**src/rtl/deque_stream_adapter.sv**
```systemverilog
// deque_stream_adapter
// Request-side controller for a double-ended queue. Two valid/ready request
// streams (front end, back end) are turned into single-cycle push/pop strobes
// for the deque. Pop data returns on per-end valid/ready response streams.
// The adapter tracks occupancy itself and only grants operations that keep
// the deque within 0..MAX_SIZE, so the deque never sees an overflow, an
// underflow or a push+pop at the same end in one cycle.
module deque_stream_adapter #(
    parameter int WORD_WIDTH = 32,
    parameter int MAX_SIZE   = 40,
    parameter int ADDR_WIDTH = $clog2(MAX_SIZE)
) (
    input  logic                  clk,
    input  logic                  rst_n,

    input  logic                  front_req_valid,
    input  logic                  front_req_op,
    input  logic [WORD_WIDTH-1:0] front_req_data,
    output logic                  front_req_ready,

    input  logic                  back_req_valid,
    input  logic                  back_req_op,
    input  logic [WORD_WIDTH-1:0] back_req_data,
    output logic                  back_req_ready,

    output logic                  front_rsp_valid,
    input  logic                  front_rsp_ready,
    output logic [WORD_WIDTH-1:0] front_rsp_data,

    output logic                  back_rsp_valid,
    input  logic                  back_rsp_ready,
    output logic [WORD_WIDTH-1:0] back_rsp_data,

    output logic                  dq_front_push,
    output logic                  dq_front_pop,
    output logic                  dq_back_push,
    output logic                  dq_back_pop,
    output logic [WORD_WIDTH-1:0] dq_front_push_data,
    output logic [WORD_WIDTH-1:0] dq_back_push_data,
    input  logic [WORD_WIDTH-1:0] dq_front_pop_data,
    input  logic [WORD_WIDTH-1:0] dq_back_pop_data,

    output logic [ADDR_WIDTH:0]   count
);

    localparam int CW = ADDR_WIDTH + 1;
    localparam logic [CW-1:0] FULL_CNT    = CW'(MAX_SIZE);
    localparam logic [CW-1:0] NEAR_FULL   = CW'(MAX_SIZE - 1);
    localparam logic [CW-1:0] ONE_CNT     = CW'(1);

    typedef enum logic [1:0] {
        IDLE = 2'd0,
        CAP  = 2'd1,
        RSP  = 2'd2
    } rsp_state_t;

    rsp_state_t    front_state;
    rsp_state_t    back_state;
    logic [CW-1:0] count_q;
    logic          pri;           // conflict winner: 0 = back, 1 = front

    logic front_push_req;
    logic back_push_req;
    logic front_pop_req;
    logic back_pop_req;
    logic has_room;
    logic has_data;
    logic push_conflict;
    logic pop_conflict;
    logic front_push_gnt;
    logic back_push_gnt;
    logic front_pop_gnt;
    logic back_pop_gnt;

    // Occupancy after this cycle's granted operations. Grants are computed so
    // that the result always stays inside 0..MAX_SIZE.
    function automatic logic [CW-1:0] next_count(
        input logic [CW-1:0] cnt,
        input logic          push_a,
        input logic          push_b,
        input logic          pop_a,
        input logic          pop_b
    );
        next_count = cnt + CW'(push_a) + CW'(push_b) - CW'(pop_a) - CW'(pop_b);
    endfunction

    // Request decode. Pops only while that end's response path is idle;
    // pushes regardless of the response state.
    always_comb begin
        front_push_req = front_req_valid && front_req_op;
        back_push_req  = back_req_valid  && back_req_op;
        front_pop_req  = front_req_valid && !front_req_op && (front_state == IDLE);
        back_pop_req   = back_req_valid  && !back_req_op  && (back_state  == IDLE);

        // Eligibility looks only at the registered count: an operation at the
        // opposite end in the same cycle never frees a slot or supplies data.
        has_room = (count_q < FULL_CNT);
        has_data = (count_q != '0);

        // Only one slot left, or only one word left, and both ends want it.
        push_conflict = front_push_req && back_push_req && (count_q == NEAR_FULL);
        pop_conflict  = front_pop_req  && back_pop_req  && (count_q == ONE_CNT);

        front_push_gnt = front_push_req && has_room && !(push_conflict && !pri);
        back_push_gnt  = back_push_req  && has_room && !(push_conflict &&  pri);
        front_pop_gnt  = front_pop_req  && has_data && !(pop_conflict  && !pri);
        back_pop_gnt   = back_pop_req   && has_data && !(pop_conflict  &&  pri);
    end

    // Ready and strobes are forced low while reset is held, since the
    // deque is being reset in the same window.
    always_comb begin
        front_req_ready    = rst_n && (front_push_gnt || front_pop_gnt);
        back_req_ready     = rst_n && (back_push_gnt  || back_pop_gnt);
        dq_front_push      = front_req_valid && front_req_ready &&  front_req_op;
        dq_front_pop       = front_req_valid && front_req_ready && !front_req_op;
        dq_back_push       = back_req_valid  && back_req_ready  &&  back_req_op;
        dq_back_pop        = back_req_valid  && back_req_ready  && !back_req_op;
        dq_front_push_data = front_req_data;
        dq_back_push_data  = back_req_data;
    end

    assign count = count_q;

    // Occupancy tracking and the round-robin conflict priority bit.
    always_ff @(posedge clk or negedge rst_n) begin
        if (!rst_n) begin
            count_q <= '0;
            pri     <= 1'b0;
        end else begin
            count_q <= next_count(count_q, dq_front_push, dq_back_push,
                                  dq_front_pop, dq_back_pop);
            if (push_conflict || pop_conflict) begin
                pri <= ~pri;
            end
        end
    end

    // Front response path: wait one cycle for the deque's registered pop
    // data, capture it, then hold it until the consumer takes it.
    always_ff @(posedge clk or negedge rst_n) begin
        if (!rst_n) begin
            front_state     <= IDLE;
            front_rsp_valid <= 1'b0;
            front_rsp_data  <= '0;
        end else begin
            case (front_state)
                IDLE: begin
                    if (dq_front_pop) begin
                        front_state <= CAP;
                    end
                end
                CAP: begin
                    front_rsp_data  <= dq_front_pop_data;
                    front_rsp_valid <= 1'b1;
                    front_state     <= RSP;
                end
                RSP: begin
                    if (front_rsp_ready) begin
                        front_rsp_valid <= 1'b0;
                        front_state     <= IDLE;
                    end
                end
                default: begin
                    front_rsp_valid <= 1'b0;
                    front_state     <= IDLE;
                end
            endcase
        end
    end

    // Back response path, identical to the front one.
    always_ff @(posedge clk or negedge rst_n) begin
        if (!rst_n) begin
            back_state     <= IDLE;
            back_rsp_valid <= 1'b0;
            back_rsp_data  <= '0;
        end else begin
            case (back_state)
                IDLE: begin
                    if (dq_back_pop) begin
                        back_state <= CAP;
                    end
                end
                CAP: begin
                    back_rsp_data  <= dq_back_pop_data;
                    back_rsp_valid <= 1'b1;
                    back_state     <= RSP;
                end
                RSP: begin
                    if (back_rsp_ready) begin
                        back_rsp_valid <= 1'b0;
                        back_state     <= IDLE;
                    end
                end
                default: begin
                    back_rsp_valid <= 1'b0;
                    back_state     <= IDLE;
                end
            endcase
        end
    end

endmodule

```
**config.mk**
```make
export PLATFORM = asap7
export DESIGN_NAME = deque_stream_adapter
export DESIGN_NICKNAME = d
export VERILOG_FILES = /design/src/rtl/deque_stream_adapter.sv
export SDC_FILE = /design/constraint.sdc
export NUM_CORES = 1
export LEC_CHECK = 0
export BUFFER_PORTS_ARGS = -buffer_cell BUFx3_ASAP7_75t_R
export CORE_ASPECT_RATIO = 1.5
export CORE_MARGIN = 0.75
export CORE_UTILIZATION = 35
export CORNER = BC
export DETAILED_ROUTE_END_ITERATION = 8
export PLACE_DENSITY = 0.7
export SYNTH_ARGS = -nofsm -noshare
export SYNTH_HDL_FRONTEND = slang
export SYNTH_SLANG_ARGS = --single-unit
```
**constraint.sdc**
```tcl
# times in ps, capacitances in fF
create_clock -name clk -period 280 [get_ports clk]
set_input_delay 56 -clock clk [delete_from_list [all_inputs] [get_ports clk]]
set_output_delay 56 -clock clk [all_outputs]
set_load 10 [all_outputs]
```
**asap7_excerpts/config.mk**
```make
# Some lines of asap7/config.mk
# A value set with ?= is a default, which the design's own settings replace.
export DONT_USE_CELLS          = *x1p*_ASAP7* *xp*_ASAP7*
export DONT_USE_CELLS          += SDF* ICG*
export MIN_ROUTING_LAYER       ?= M2
export MIN_CLK_ROUTING_LAYER   ?= M4
export MAX_ROUTING_LAYER       ?= M7
```
**asap7_excerpts/tech.lef**
```lef
# Some lines of asap7/lef/asap7_tech_1x_201209.lef
LAYER M1
  TYPE ROUTING ;
  DIRECTION VERTICAL ;
  PITCH 0.036 ;
  WIDTH 0.018 ;
END M1
LAYER M2
  TYPE ROUTING ;
  DIRECTION HORIZONTAL ;
  WIDTH 0.018 ;
  PITCH 0.045 0.036 ;
END M2
LAYER M3
  TYPE ROUTING ;
  DIRECTION VERTICAL ;
  PITCH 0.036 ;
  WIDTH 0.018 ;
END M3
LAYER M4
  TYPE ROUTING ;
  DIRECTION HORIZONTAL ;
  PITCH 0.048 ;
  WIDTH 0.024 ;
END M4
LAYER M5
  TYPE ROUTING ;
  DIRECTION VERTICAL ;
  PITCH 0.048 ;
  WIDTH 0.024 ;
END M5
LAYER M6
  TYPE ROUTING ;
  DIRECTION HORIZONTAL ;
  PITCH 0.064 ;
  WIDTH 0.032 ;
END M6
LAYER M7
  TYPE ROUTING ;
  DIRECTION VERTICAL ;
  PITCH 0.064 ;
  WIDTH 0.032 ;
  TYPE ROUTING ;
  DIRECTION VERTICAL ;
END M7
# Some lines of asap7/lef/asap7sc7p5t_28_R_1x_220121a.lef
SITE asap7sc7p5t
  CLASS CORE ;
  SIZE 0.054 BY 0.270 ;
END asap7sc7p5t
```
**asap7_excerpts/setRC.tcl**
```tcl
# Some lines of asap7/setRC.tcl
# Resistance in kohm and capacitance in fF, per um of wire. Final timing uses extracted values instead.
set_layer_rc -layer M2 -resistance 4.62311E-02 -capacitance 1.84542E-01
set_layer_rc -layer M3 -resistance 3.63251E-02 -capacitance 1.53955E-01
set_layer_rc -layer M4 -resistance 2.03083E-02 -capacitance 1.89434E-01
set_layer_rc -layer M5 -resistance 1.93005E-02 -capacitance 1.71593E-01
set_layer_rc -layer M6 -resistance 1.18619E-02 -capacitance 1.76146E-01
set_layer_rc -layer M7 -resistance 1.25311E-02 -capacitance 1.47030E-01
set_wire_rc -signal -resistance 3.23151E-02 -capacitance 1.73323E-01
set_wire_rc -clock -resistance 5.13971E-02 -capacitance 1.44549E-01
```
**asap7_excerpts/cells.lib**
```liberty
/* Parts of the Liberty data used for synthesis and timing (excerpt, values as in the source). It
   holds, for a selection of cell families, the type with the most total area after synthesis of the
   first run. Some cells of the worst setup path after layout of the first run are included. Delay
   tables are given for some arcs of that path. Units and nominal conditions, the same in each file,
   are given once. Other cells, attributes and tables are omitted. */
/* asap7/lib/NLDM/asap7sc7p5t_AO_RVT_FF_nldm_211120.lib.gz */
library (asap7sc7p5t_AO_RVT_FF_nldm_211120) {
  delay_model : table_lookup;
  capacitive_load_unit (1,ff);
  leakage_power_unit : "1pW";
  time_unit : "1ps";
  voltage_unit : "1V";
  nom_temperature : 0;
  nom_voltage : 0.77;
  operating_conditions (PVT_0P77V_0C) {
    process : 1;
    temperature : 0;
    voltage : 0.77;
  }
  cell (AO21x1_ASAP7_75t_R) {
    area : 0.08748;
    leakage_power () {
      value : 82.0151;
    }
    pin (Y) {
      direction : output;
      function : "(A1 * A2) + (B)";
      max_capacitance : 46.08;
    }
    pin (A1) {
      direction : input;
      capacitance : 0.620008;
      rise_capacitance : 0.620008;
      fall_capacitance : 0.611597;
    }
    pin (A2) {
      direction : input;
      capacitance : 0.634173;
      rise_capacitance : 0.634173;
      fall_capacitance : 0.634001;
    }
    pin (B) {
      direction : input;
      capacitance : 0.634463;
      rise_capacitance : 0.626818;
      fall_capacitance : 0.634463;
    }
  }
}
/* asap7/lib/NLDM/asap7sc7p5t_INVBUF_RVT_FF_nldm_220122.lib.gz */
library (asap7sc7p5t_INVBUF_RVT_FF_nldm_211120) {
  cell (BUFx2_ASAP7_75t_R) {
    area : 0.0729;
    leakage_power () {
      value : 86.9786;
    }
    pin (Y) {
      direction : output;
      function : "A";
      max_capacitance : 92.16;
    }
    pin (A) {
      direction : input;
      capacitance : 0.577042;
      rise_capacitance : 0.577042;
      fall_capacitance : 0.576706;
    }
  }
  cell (INVx1_ASAP7_75t_R) {
    area : 0.04374;
    leakage_power () {
      value : 32.6162;
    }
    pin (Y) {
      direction : output;
      function : "!A";
      max_capacitance : 46.08;
    }
    pin (A) {
      direction : input;
      capacitance : 0.683716;
      rise_capacitance : 0.683678;
      fall_capacitance : 0.683716;
    }
  }
}
/* asap7/lib/NLDM/asap7sc7p5t_OA_RVT_FF_nldm_211120.lib.gz */
library (asap7sc7p5t_OA_RVT_FF_nldm_211120) {
  lu_table_template (delay_template_7x7_x1) {
    variable_1 : input_net_transition;
    variable_2 : total_output_net_capacitance;
  }
  cell (OA211x2_ASAP7_75t_R) {
    area : 0.11664;
    pin (Y) {
      direction : output;
      function : "(A1 * B * C) + (A2 * B * C)";
      max_capacitance : 92.16;
      timing () {
        related_pin : "A1";
        timing_sense : positive_unate;
        timing_type : combinational;
        cell_fall (delay_template_7x7_x1) {
          index_1 ("5, 10, 20, 40, 80, 160, 320");
          index_2 ("1.44, 2.88, 5.76, 11.52, 23.04, 46.08, 92.16");
          values ( \
            "22.3442, 25.1284, 29.6738, 37.3822, 51.3795, 78.402, 132.084", \
            "23.382, 26.1797, 30.7215, 38.4405, 52.4282, 79.4527, 133.122", \
            "25.5373, 28.3181, 32.8476, 40.5566, 54.5544, 81.5686, 135.231", \
            "29.6306, 32.4652, 37.0322, 44.7566, 58.7274, 85.7134, 139.375", \
            "35.9326, 38.8888, 43.6299, 51.5342, 65.6721, 92.6947, 146.304", \
            "45.5305, 48.688, 53.6975, 61.8847, 76.2066, 103.418, 157.27", \
            "60.4809, 63.9684, 69.401, 77.8479, 92.7163, 119.754, 173.453" \
          );
        }
      }
    }
    pin (A1) {
      direction : input;
      capacitance : 0.541166;
      rise_capacitance : 0.536639;
      fall_capacitance : 0.541166;
    }
    pin (A2) {
      direction : input;
      capacitance : 0.570419;
      rise_capacitance : 0.570067;
      fall_capacitance : 0.570419;
    }
    pin (B) {
      direction : input;
      capacitance : 0.437017;
      rise_capacitance : 0.437017;
      fall_capacitance : 0.430291;
    }
    pin (C) {
      direction : input;
      capacitance : 0.447261;
      rise_capacitance : 0.447261;
      fall_capacitance : 0.439142;
    }
  }
}
/* asap7/lib/NLDM/asap7sc7p5t_SIMPLE_RVT_FF_nldm_211120.lib.gz */
library (asap7sc7p5t_SIMPLE_RVT_FF_nldm_250407) {
  lu_table_template (delay_template_7x7) {
    variable_1 : input_net_transition;
    variable_2 : total_output_net_capacitance;
  }
  cell (AND2x4_ASAP7_75t_R) {
    area : 0.1458;
    pin (Y) {
      direction : output;
      function : "(A * B)";
      max_capacitance : 184.32;
      timing () {
        related_pin : "A";
        timing_sense : positive_unate;
        timing_type : combinational;
        cell_fall (delay_template_7x7) {
          index_1 ("5, 10, 20, 40, 80, 160, 320");
          index_2 ("2.88, 5.76, 11.52, 23.04, 46.08, 92.16, 184.32");
          values ( \
            "14.2719, 16.503, 20.3198, 27.2873, 40.8339, 67.7244, 121.445", \
            "15.9704, 18.202, 22.021, 29.0008, 42.5508, 69.4393, 123.17", \
            "19.2737, 21.5035, 25.3264, 32.3034, 45.8536, 72.7428, 126.48", \
            "24.3851, 26.717, 30.6194, 37.6596, 51.2071, 78.1241, 131.834", \
            "31.6507, 34.1595, 38.2088, 45.3328, 58.9173, 85.8292, 139.525", \
            "42.1479, 44.9063, 49.266, 56.5501, 70.1588, 97.037, 150.771", \
            "57.9601, 61.1127, 65.9182, 73.6044, 87.3246, 114.126, 167.777" \
          );
        }
      }
    }
    pin (A) {
      direction : input;
      capacitance : 1.12829;
      rise_capacitance : 1.12829;
      fall_capacitance : 1.10568;
    }
    pin (B) {
      direction : input;
      capacitance : 1.0873;
      rise_capacitance : 1.08537;
      fall_capacitance : 1.0873;
    }
  }
}
/* asap7/lib/NLDM/asap7sc7p5t_SEQ_RVT_FF_nldm_220123.lib */
library (asap7sc7p5t_SEQ_RVT_FF_nldm_220123) {
  cell (DFFASRHQNx1_ASAP7_75t_R) {
    area : 0.37908;
    leakage_power () {
      value : 190.671;
    }
    pin (QN) {
      direction : output;
      function : "IQN";
      max_capacitance : 46.08;
    }
    pin (CLK) {
      direction : input;
      capacitance : 0.503152;
      rise_capacitance : 0.503152;
      fall_capacitance : 0.502958;
    }
    pin (D) {
      direction : input;
      capacitance : 0.623429;
      rise_capacitance : 0.623429;
      fall_capacitance : 0.620511;
    }
    pin (RESETN) {
      direction : input;
      capacitance : 0.802909;
      rise_capacitance : 0.802909;
      fall_capacitance : 0.800303;
    }
    pin (SETN) {
      direction : input;
      capacitance : 1.16446;
      rise_capacitance : 1.16211;
      fall_capacitance : 1.16446;
    }
    ff (IQN,IQNN) {
      clear : "!SETN";
      clocked_on : "CLK";
      next_state : "!D";
      preset : "!RESETN";
    }
  }
}
```
Cells and area after synthesis of the first run, for the excerpt's cell types
{"lib_cell": "DFFASRHQNx1", "n": 78, "area_um2": 29.568}
{"lib_cell": "AO21x1", "n": 68, "area_um2": 5.949}
{"lib_cell": "BUFx2", "n": 80, "area_um2": 5.832}
{"lib_cell": "INVx1", "n": 84, "area_um2": 3.674}
{"lib_cell": "OA211x2", "n": 3, "area_um2": 0.350}
{"lib_cell": "types not in the excerpt (32)", "n": 145, "area_um2": 14.565}
{"lib_cell": "total", "n": 458, "area_um2": 59.938}

Slew, load and delay along the final worst setup path of the first run
With extracted wires. A load is pins plus wire; the timer also models wire resistance, so a delay can differ from the table's value at that load.
{"block": "layout_path_start", "path_type": "register to output", "launch_clock_arrival_ps": 47.1}
{"lib_cell": "DFFASRHQNx1", "arc": "CLK -> QN", "edges": "rise -> fall", "input_wire_delay_ps": 0.0, "input_transition_ps": 18.8, "output_load_fF": 3.06, "cell_delay_ps": 51.2}
{"lib_cell": "OR3x1", "arc": "B -> Y", "edges": "fall -> fall", "input_wire_delay_ps": 0.3, "input_transition_ps": 28.3, "output_load_fF": 0.90, "cell_delay_ps": 24.6}
{"lib_cell": "OR4x2", "arc": "A -> Y", "edges": "fall -> fall", "input_wire_delay_ps": 0.1, "input_transition_ps": 9.7, "output_load_fF": 2.20, "cell_delay_ps": 30.6}
{"lib_cell": "OA211x2", "arc": "A1 -> Y", "edges": "fall -> fall", "input_wire_delay_ps": 0.2, "input_transition_ps": 14.3, "output_load_fF": 2.44, "cell_delay_ps": 26.1}
{"lib_cell": "NOR2x2", "arc": "B -> Y", "edges": "fall -> rise", "input_wire_delay_ps": 0.4, "input_transition_ps": 14.0, "output_load_fF": 2.27, "cell_delay_ps": 9.5}
{"lib_cell": "BUFx6f", "arc": "A -> Y", "edges": "rise -> rise", "input_wire_delay_ps": 0.1, "input_transition_ps": 14.7, "output_load_fF": 2.44, "cell_delay_ps": 13.6}
{"lib_cell": "NOR2x2", "arc": "B -> Y", "edges": "rise -> fall", "input_wire_delay_ps": 0.2, "input_transition_ps": 6.0, "output_load_fF": 2.19, "cell_delay_ps": 7.0}
{"lib_cell": "AND2x4", "arc": "A -> Y", "edges": "fall -> fall", "input_wire_delay_ps": 0.3, "input_transition_ps": 15.4, "output_load_fF": 2.77, "cell_delay_ps": 17.6}
{"lib_cell": "BUFx12f", "arc": "A -> Y", "edges": "fall -> fall", "input_wire_delay_ps": 0.2, "input_transition_ps": 7.1, "output_load_fF": 11.11, "cell_delay_ps": 13.2}
{"block": "layout_capture", "arrival_time_ps": 245.1, "t_required_ps": 224.0, "slack_ps": -21.1}

==> results of run 1 <==
## logic make-up after synthesis
logic type | after synthesis
buffers and inverters | 172
AND/OR/NAND/NOR | 111
AO/OA/AOI/OAI | 87
flip-flops | 78
XOR/XNOR | 8
adder cells (fa/ha/maj) | 1
other | 1
## worst max-delay path, stage by stage (launching register included)
cell and delay (ps):
DFFASRHQNx1 51, OR3x1 25, OR4x2 31, OA211x2 26
NOR2x2 10, BUFx6f 14, NOR2x2 7, AND2x4 18
BUFx12f 13
## layout make-up
type	count	area, sq um
clock buffer	10	0.991
clock inverter	6	0.539
fill	875	89.7
inverter	86	3.81
multi-input combinational	207	20.1
sequential	78	29.6
tap	118	3.44
tie	78	3.41
timing repair buffer	195	17.8
## synth_stat cells, drive strengths merged (2+ instances only)
| master | number |
|---|---|
| BUF | 86 |
| INV | 86 |
| OA21 | 8 |
| NOR2 | 38 |
| DFFASRHQN | 78 |
| NAND2 | 9 |
| OR5 | 3 |
| OR4 | 2 |
| OR3 | 3 |
| XNOR2 | 8 |
| AND5 | 2 |
| OA211 | 3 |
| AOI21 | 2 |
| AND3 | 39 |
| OR2 | 2 |
| AND2 | 10 |
| NAND3 | 2 |
| AO21 | 69 |
## per-stage QoR
stage	hold slack, ps	instance area (sq um)	setup TNS [ps]
6_report	6.77	79.7	-150
5_1_grt	3.89	79.7	-218
4_1_cts	5.31	79.5	-139
3_5_place_dp	48.3	76.6	-27.4
3_3_place_gp	48.1	76.6	-22.4
2_1_floorplan	39.1	63.4	-49.7
## per-layer routing
layer / vias up / GRT usage (%) / wire, um
M7: - / 0 / 0
M6: 0 / 0.506 / 7
M5: 30 / 3.86 / 108
M4: 186 / 1.97 / 92
M3: 289 / 17.7 / 740
M2: 2311 / 12.6 / 373
M1: 1680 / - / -
## power groups by stage
stage	registers, mW	logic [mW]	clock network, mW
after floorplan	0.765	1.26	0
after global placement	0.774	1.60	0
after detailed placement	0.778	1.61	0
after CTS	0.765	1.64	0.263
after global routing	0.775	1.68	0.275
final	0.763	1.64	0.257
## repair_timing
action | in CTS | in global routing
setup buffers | 8 | 2
endpoints found under the setup margin | 7 | 8
gates resized for setup | 16 | 2
pin swaps | 12 | 6
## how the worst max path moves through the flow
stage / depth (start not counted) / slack [ps] / from / endpoint
finish: 8 / -21 / count[1]$_DFF_PN0_ / dq_front_push
CTS: 8 / -24 / count[4]$_DFF_PN0_ / dq_front_push
global route: 8 / -30 / count[1]$_DFF_PN0_ / dq_front_push
detailed placement: 12 / -20 / front_req_valid / count[5]$_DFF_PN0_
global placement: 12 / -18 / front_req_valid / count[5]$_DFF_PN0_
floorplan: 12 / -33 / count[2]$_DFF_PN0_ / count[5]$_DFF_PN0_
## registers in the layout, indices dropped and copies added (netlist names)
register and count:
back_state 2, count 7, back_rsp_valid 1, front_rsp_valid 1, back_rsp_data 32, front_rsp_data 32, pri 1, front_state 2
==> flow_summary.json, run 1 <==
{
  "final_common_cell": "BUFx3",
  "hp-class": "in2async",
  "rr_worst_depth": 12,
  "slew_violations": 0,
  "violations": "setup timing",
  "pre_cts_ws_ps": -20.2,
  "reg2reg_to": "count[5]$_DFF_PN0_",
  "drtIter0Drc": 121,
  "dp.cells": 752,
  "r2r_start": "count[6]$_DFF_PN0_",
  "drc": 0,
  "cts_tree": "built",
  "grt_max_degree": 44,
  "clk_path_buf_depth": 2,
  "vias_per_cell": 5.78,
  "die_x_um": 12.2,
  "p_int_mw": 1.37,
  "finalNonFillerCells": 778,
  "synth_compound_area_share_pct": 13.6,
  "ir_drop_mv": 13.0,
  "max_freq_mhz": 3320,
  "crit_path_start_kind": "register",
  "sw_frac_of_total_pct": 48.5,
  "overflow": 0,
  "ant_nets": 0,
  "final_util_pct": 47.0,
  "yosysTopAreaCell": "DFFASRHQNx1",
  "synth_cell_types": 37,
  "diodes": 0,
  "p_switching_mw": 1.29,
  "grtUsageTotal_pct": 7.52,
  "clkTransAtPathRegs_ps": 19,
  "yosys.area_share.simple_pct": 17.2,
  "clock_skew_ps": 3.31,
  "die_area_sq_um": 214,
  "routedWlPerCell_um": 1.70,
  "p_seq_share_pct": 28.7,
  "routabilityCongestion": 0.563,
  "period_needed_ps": 301,
  "portBuffers": 150,
  "status": "finished, violations left",
  "yosysTopAreaCellShare_pct": 49.3,
  "clock_latency_ps": 47,
  "avgSynthCellArea_sq_um": 0.131,
  "syn_inst": 458,
  "hpwl_um": 1030,
  "grt_pass1_wl_um": 2090,
  "h-tree-depth": 3,
  "power_mw": 2.65,
  "fp-row-count": 59,
  "finalSetupViolCount": 8,
  "ys_ff_latch": 78,
  "fin_ws_ps": -21.1,
  "fin_crit_sh_pct": 108,
  "drt-pass1-iter-count": 3,
  "layout_common_cells": "BUFx3 (184), INVx1 (83), DFFASRHQNx1 (78), TIEHIx1 (78), AO21x1 (67)",
  "slew_headroom_pct": 64.9,
  "required_ps": 224,
  "rsz0062_at_grt": "true",
  "combPwrFrac_pct": 61.6,
  "synth_area_sq_um": 59.9,
  "areaGrowthSynthToFinish_pct": 33.0,
  "cts_hold_buf": 0,
  "drive_gt1_share_pct": 38.5,
  "synthArstFlopShare_pct": 100,
  "crit_fanout": 4,
  "cts_sinks": 78,
  "path_class": "reg2out",
  "synth_comb_area_leader": "buffers and inverters",
  "cts-buffers-inserted": 9,
  "end_kind": "output pin",
  "synth_adder_area_share_pct": 0.341,
  "root_buffer": "BUFx4",
  "start_util_pct": 35.4,
  "power_frac_clock_pct": 9.7,
  "maxCapViolations": 0,
  "worstMarginPinSlew_ps": 112,
  "critPathArrivalTime_ps": 245,
  "yosys-top-cells-area": "DFFASRHQNx1 (49%), AO21x1 (9.9%), BUFx2 (9.7%), INVx1 (6.1%), AND3x1 (5.5%)",
  "io_pins": 279,
  "ys.flop_type": "DFFASRHQNx1",
  "finalWirelength_um": 1320,
  "r2r_slack_ps": -20,
  "dr_total_vias": 4496,
  "hold_viol": 0,
  "leakagePower_nw": 40.3,
  "synth_xor_area_share_pct": 2.16,
  "p_per_area_mw_per_mm2": 33300,
  "nets": 792,
  "die_h_um": 17.5,
  "core_area_sq_um": 169,
  "grt_pass1_vias": 4565,
  "yosysSeqAreaShare_pct": 49.3,
  "yosysWarnings": 1
}
Power figures use the tool's default switching activity.
==> run 2, diff against run 1 <==
--- a/config.mk
+++ b/config.mk
@@ -6,12 +6,15 @@
 export NUM_CORES = 1
 export LEC_CHECK = 0
 export BUFFER_PORTS_ARGS = -buffer_cell BUFx3_ASAP7_75t_R
+export CELL_PAD_IN_SITES_DETAIL_PLACEMENT = 0
+export CELL_PAD_IN_SITES_GLOBAL_PLACEMENT = 1
 export CORE_ASPECT_RATIO = 1.5
 export CORE_MARGIN = 0.75
-export CORE_UTILIZATION = 35
+export CORE_UTILIZATION = 31
 export CORNER = BC
+export CTS_BUF_LIST = BUFx2_ASAP7_75t_R
 export DETAILED_ROUTE_END_ITERATION = 8
-export PLACE_DENSITY = 0.7
+export PLACE_DENSITY = 0.81
 export SYNTH_ARGS = -nofsm -noshare
 export SYNTH_HDL_FRONTEND = slang
 export SYNTH_SLANG_ARGS = --single-unit
==> flow_summary.json, run 2 (synthesis gave the netlist of run 1 again) <==
{
  "path_class": "reg2out",
  "path_cells": "OR3x1, OR4x2, OA211x2, NOR2x2, BUFx6f, NOR2x2, AND2x4, BUFx12f",
  "max_freq_mhz": 3290,
  "nFillCells": 968,
  "clock_latency_ps": 47,
  "critPathSlowestCell": "DFFASRHQNx1",
  "diodes": 0,
  "drt-pass1-iter-count": 4,
  "cp_num_buf_inv": 2,
  "layout_common_cells": "BUFx3 (179), INVx1 (83), DFFASRHQNx1 (78), TIEHIx1 (78), AO21x1 (67)",
  "pre_cts_ws_ps": -18.2,
  "finalSetupViolCount": 8,
  "end_kind": "output pin",
  "holdWs_ps": 16.6,
  "grt_pass1_vias": 4437,
  "violations": "setup timing",
  "finalWirelength_um": 1350,
  "final_common_cell": "BUFx3",
  "areaGrowthSynthToFinish_pct": 32.5,
  "p_per_area_mw_per_mm2": 32600,
  "rsz0062_at_grt": "true",
  "cts_sinks": 78,
  "leakagePower_nw": 39.9,
  "hp-class": "in2reg",
  "slew_violations": 0,
  "maxCapViolations": 0,
  "die_h_um": 18.5,
  "portBuffers": 150,
  "die_area_sq_um": 238,
  "fp-row-count": 62,
  "ant_nets": 0,
  "period_needed_ps": 304,
  "drtIter0Drc": 86,
  "required_ps": 224,
  "hpwl_um": 1030,
  "dr_total_vias": 4501,
  "clock_skew_ps": 4.28,
  "grtUsageTotal_pct": 6.92,
  "clkTransAtPathRegs_ps": 29,
  "crit_path_start_kind": "register",
  "slew_headroom_pct": 61.8,
  "routabilityCongestion": 0.547,
  "start_util_pct": 31.6,
  "vias_per_cell": 5.76,
  "ir_drop_mv": 9.52,
  "die_x_um": 12.9,
  "slowest_delay_ps": 54,
  "fin_ws_ps": -24.0,
  "grt_pass1_wl_um": 2090,
  "io_pins": 279,
  "nets": 790,
  "routedWlPerCell_um": 1.73,
  "core_area_sq_um": 190,
  "overflow": 0,
  "drc": 0,
  "h-tree-depth": 3,
  "cts_tree": "built",
  "root_buffer": "BUFx2",
  "status": "finished, violations left",
  "setup-tns-final_ps": -142,
  "grt_max_degree": 45,
  "path_delay_family": "simple AND/OR/NAND/NOR gates",
  "cts-buffers-inserted": 9,
  "hold_viol": 0,
  "worstMarginPinSlew_ps": 122,
  "drive_gt1_share_pct": 38.3,
  "critPathArrivalTime_ps": 248,
  "clk_path_buf_depth": 2,
  "crit_fanout": 4,
  "power_mw": 2.59,
  "timing.critical_path.mode_cell": "NOR2x2",
  "fin_crit_sh_pct": 109
}
[run 2: cell count changes in the layout (fill, tap and decap cells not counted), sizes merged]
cell / change
INV: -1
BUF: -1
[run 2: worst register-to-register path, stage by stage (launching register included)]
cell         delay [ps]
DFFASRHQNx1          53
AND4x2               36
AND5x2               27
AOI211x1             14
BUFx3                22
AO21x2               20
AND3x2               17
OA21x2               20
FAx1                 22
BUFx3                19
AO32x1               19
XNOR2x2              21
[run 2: path summary, 6_finish.rpt]
kind,start,end,slack [ps],cells past startpoint
setup / recovery,count[5]$_DFF_PN0_,dq_front_push,-24,8
hold / removal,dq_back_pop_data[31],back_rsp_data[31]$_DFFE_PN0P_,17,2
setup reg to reg,count[5]$_DFF_PN0_,count[5]$_DFF_PN0_,-20,11
hold reg to reg,front_rsp_data[29]$_DFFE_PN0P_,front_rsp_data[29]$_DFFE_PN0P_,49,2
max in group asynchronous,rst_n,back_rsp_data[3]$_DFFE_PN0P_,206,2
min in group asynchronous,rst_n,count[4]$_DFF_PN0_,19,2
[run 2: layer usage]
layer | wire (um) | part of all wire, % | GRT usage, %
M3 | 697 | 52 | 15.1
M4 | 107 | 7.9 | 1.93
M6 | 6 | 0.44 | 0.462
M7 | 0 | 0 | 0
M5 | 137 | 10 | 4.50
M2 | 403 | 30 | 12.1
[run 2: per-stage QoR]
stage	utilization (%)	instances	cell area (sq um)
after floorplan	-	535	63.4
after global placement	40.2	753	76.3
after detailed placement	40.2	753	76.3
after CTS	41.6	777	78.9
after global routing	41.9	782	79.4
final	41.9	782	79.4
[run 2: timing repair]
item | in CTS | in global routing
hold buffers | 0 | 3
setup endpoints to repair | 8 | 8
resized for setup | 18 | 2
hold endpoints to repair | 0 | 3
setup buffers | 8 | 2
pin swaps | 11 | 4
[run 2: report_power, final]
part,total [mW],switching [mW],internal (mW)
combinational,1.62,1.01,0.611
clock,0.204,0.145,0.0590
sequential,0.764,0.112,0.652
total,2.59,1.27,1.32
[run 2: layout make-up]
class / instances / area, sq um / area share [%]
Multi-Input combinational cell: 207 / 20.2 / 25.4
Clock inverter: 5 / 0.321 / 0.404
Inverter: 86 / 3.81 / 4.79
Tap cell: 124 / 3.62 / 4.55
Tie cell: 78 / 3.41 / 4.29
Clock buffer: 11 / 0.802 / 1.01
Timing Repair Buffer: 193 / 17.7 / 22.3
Sequential cell: 78 / 29.6 / 37.2
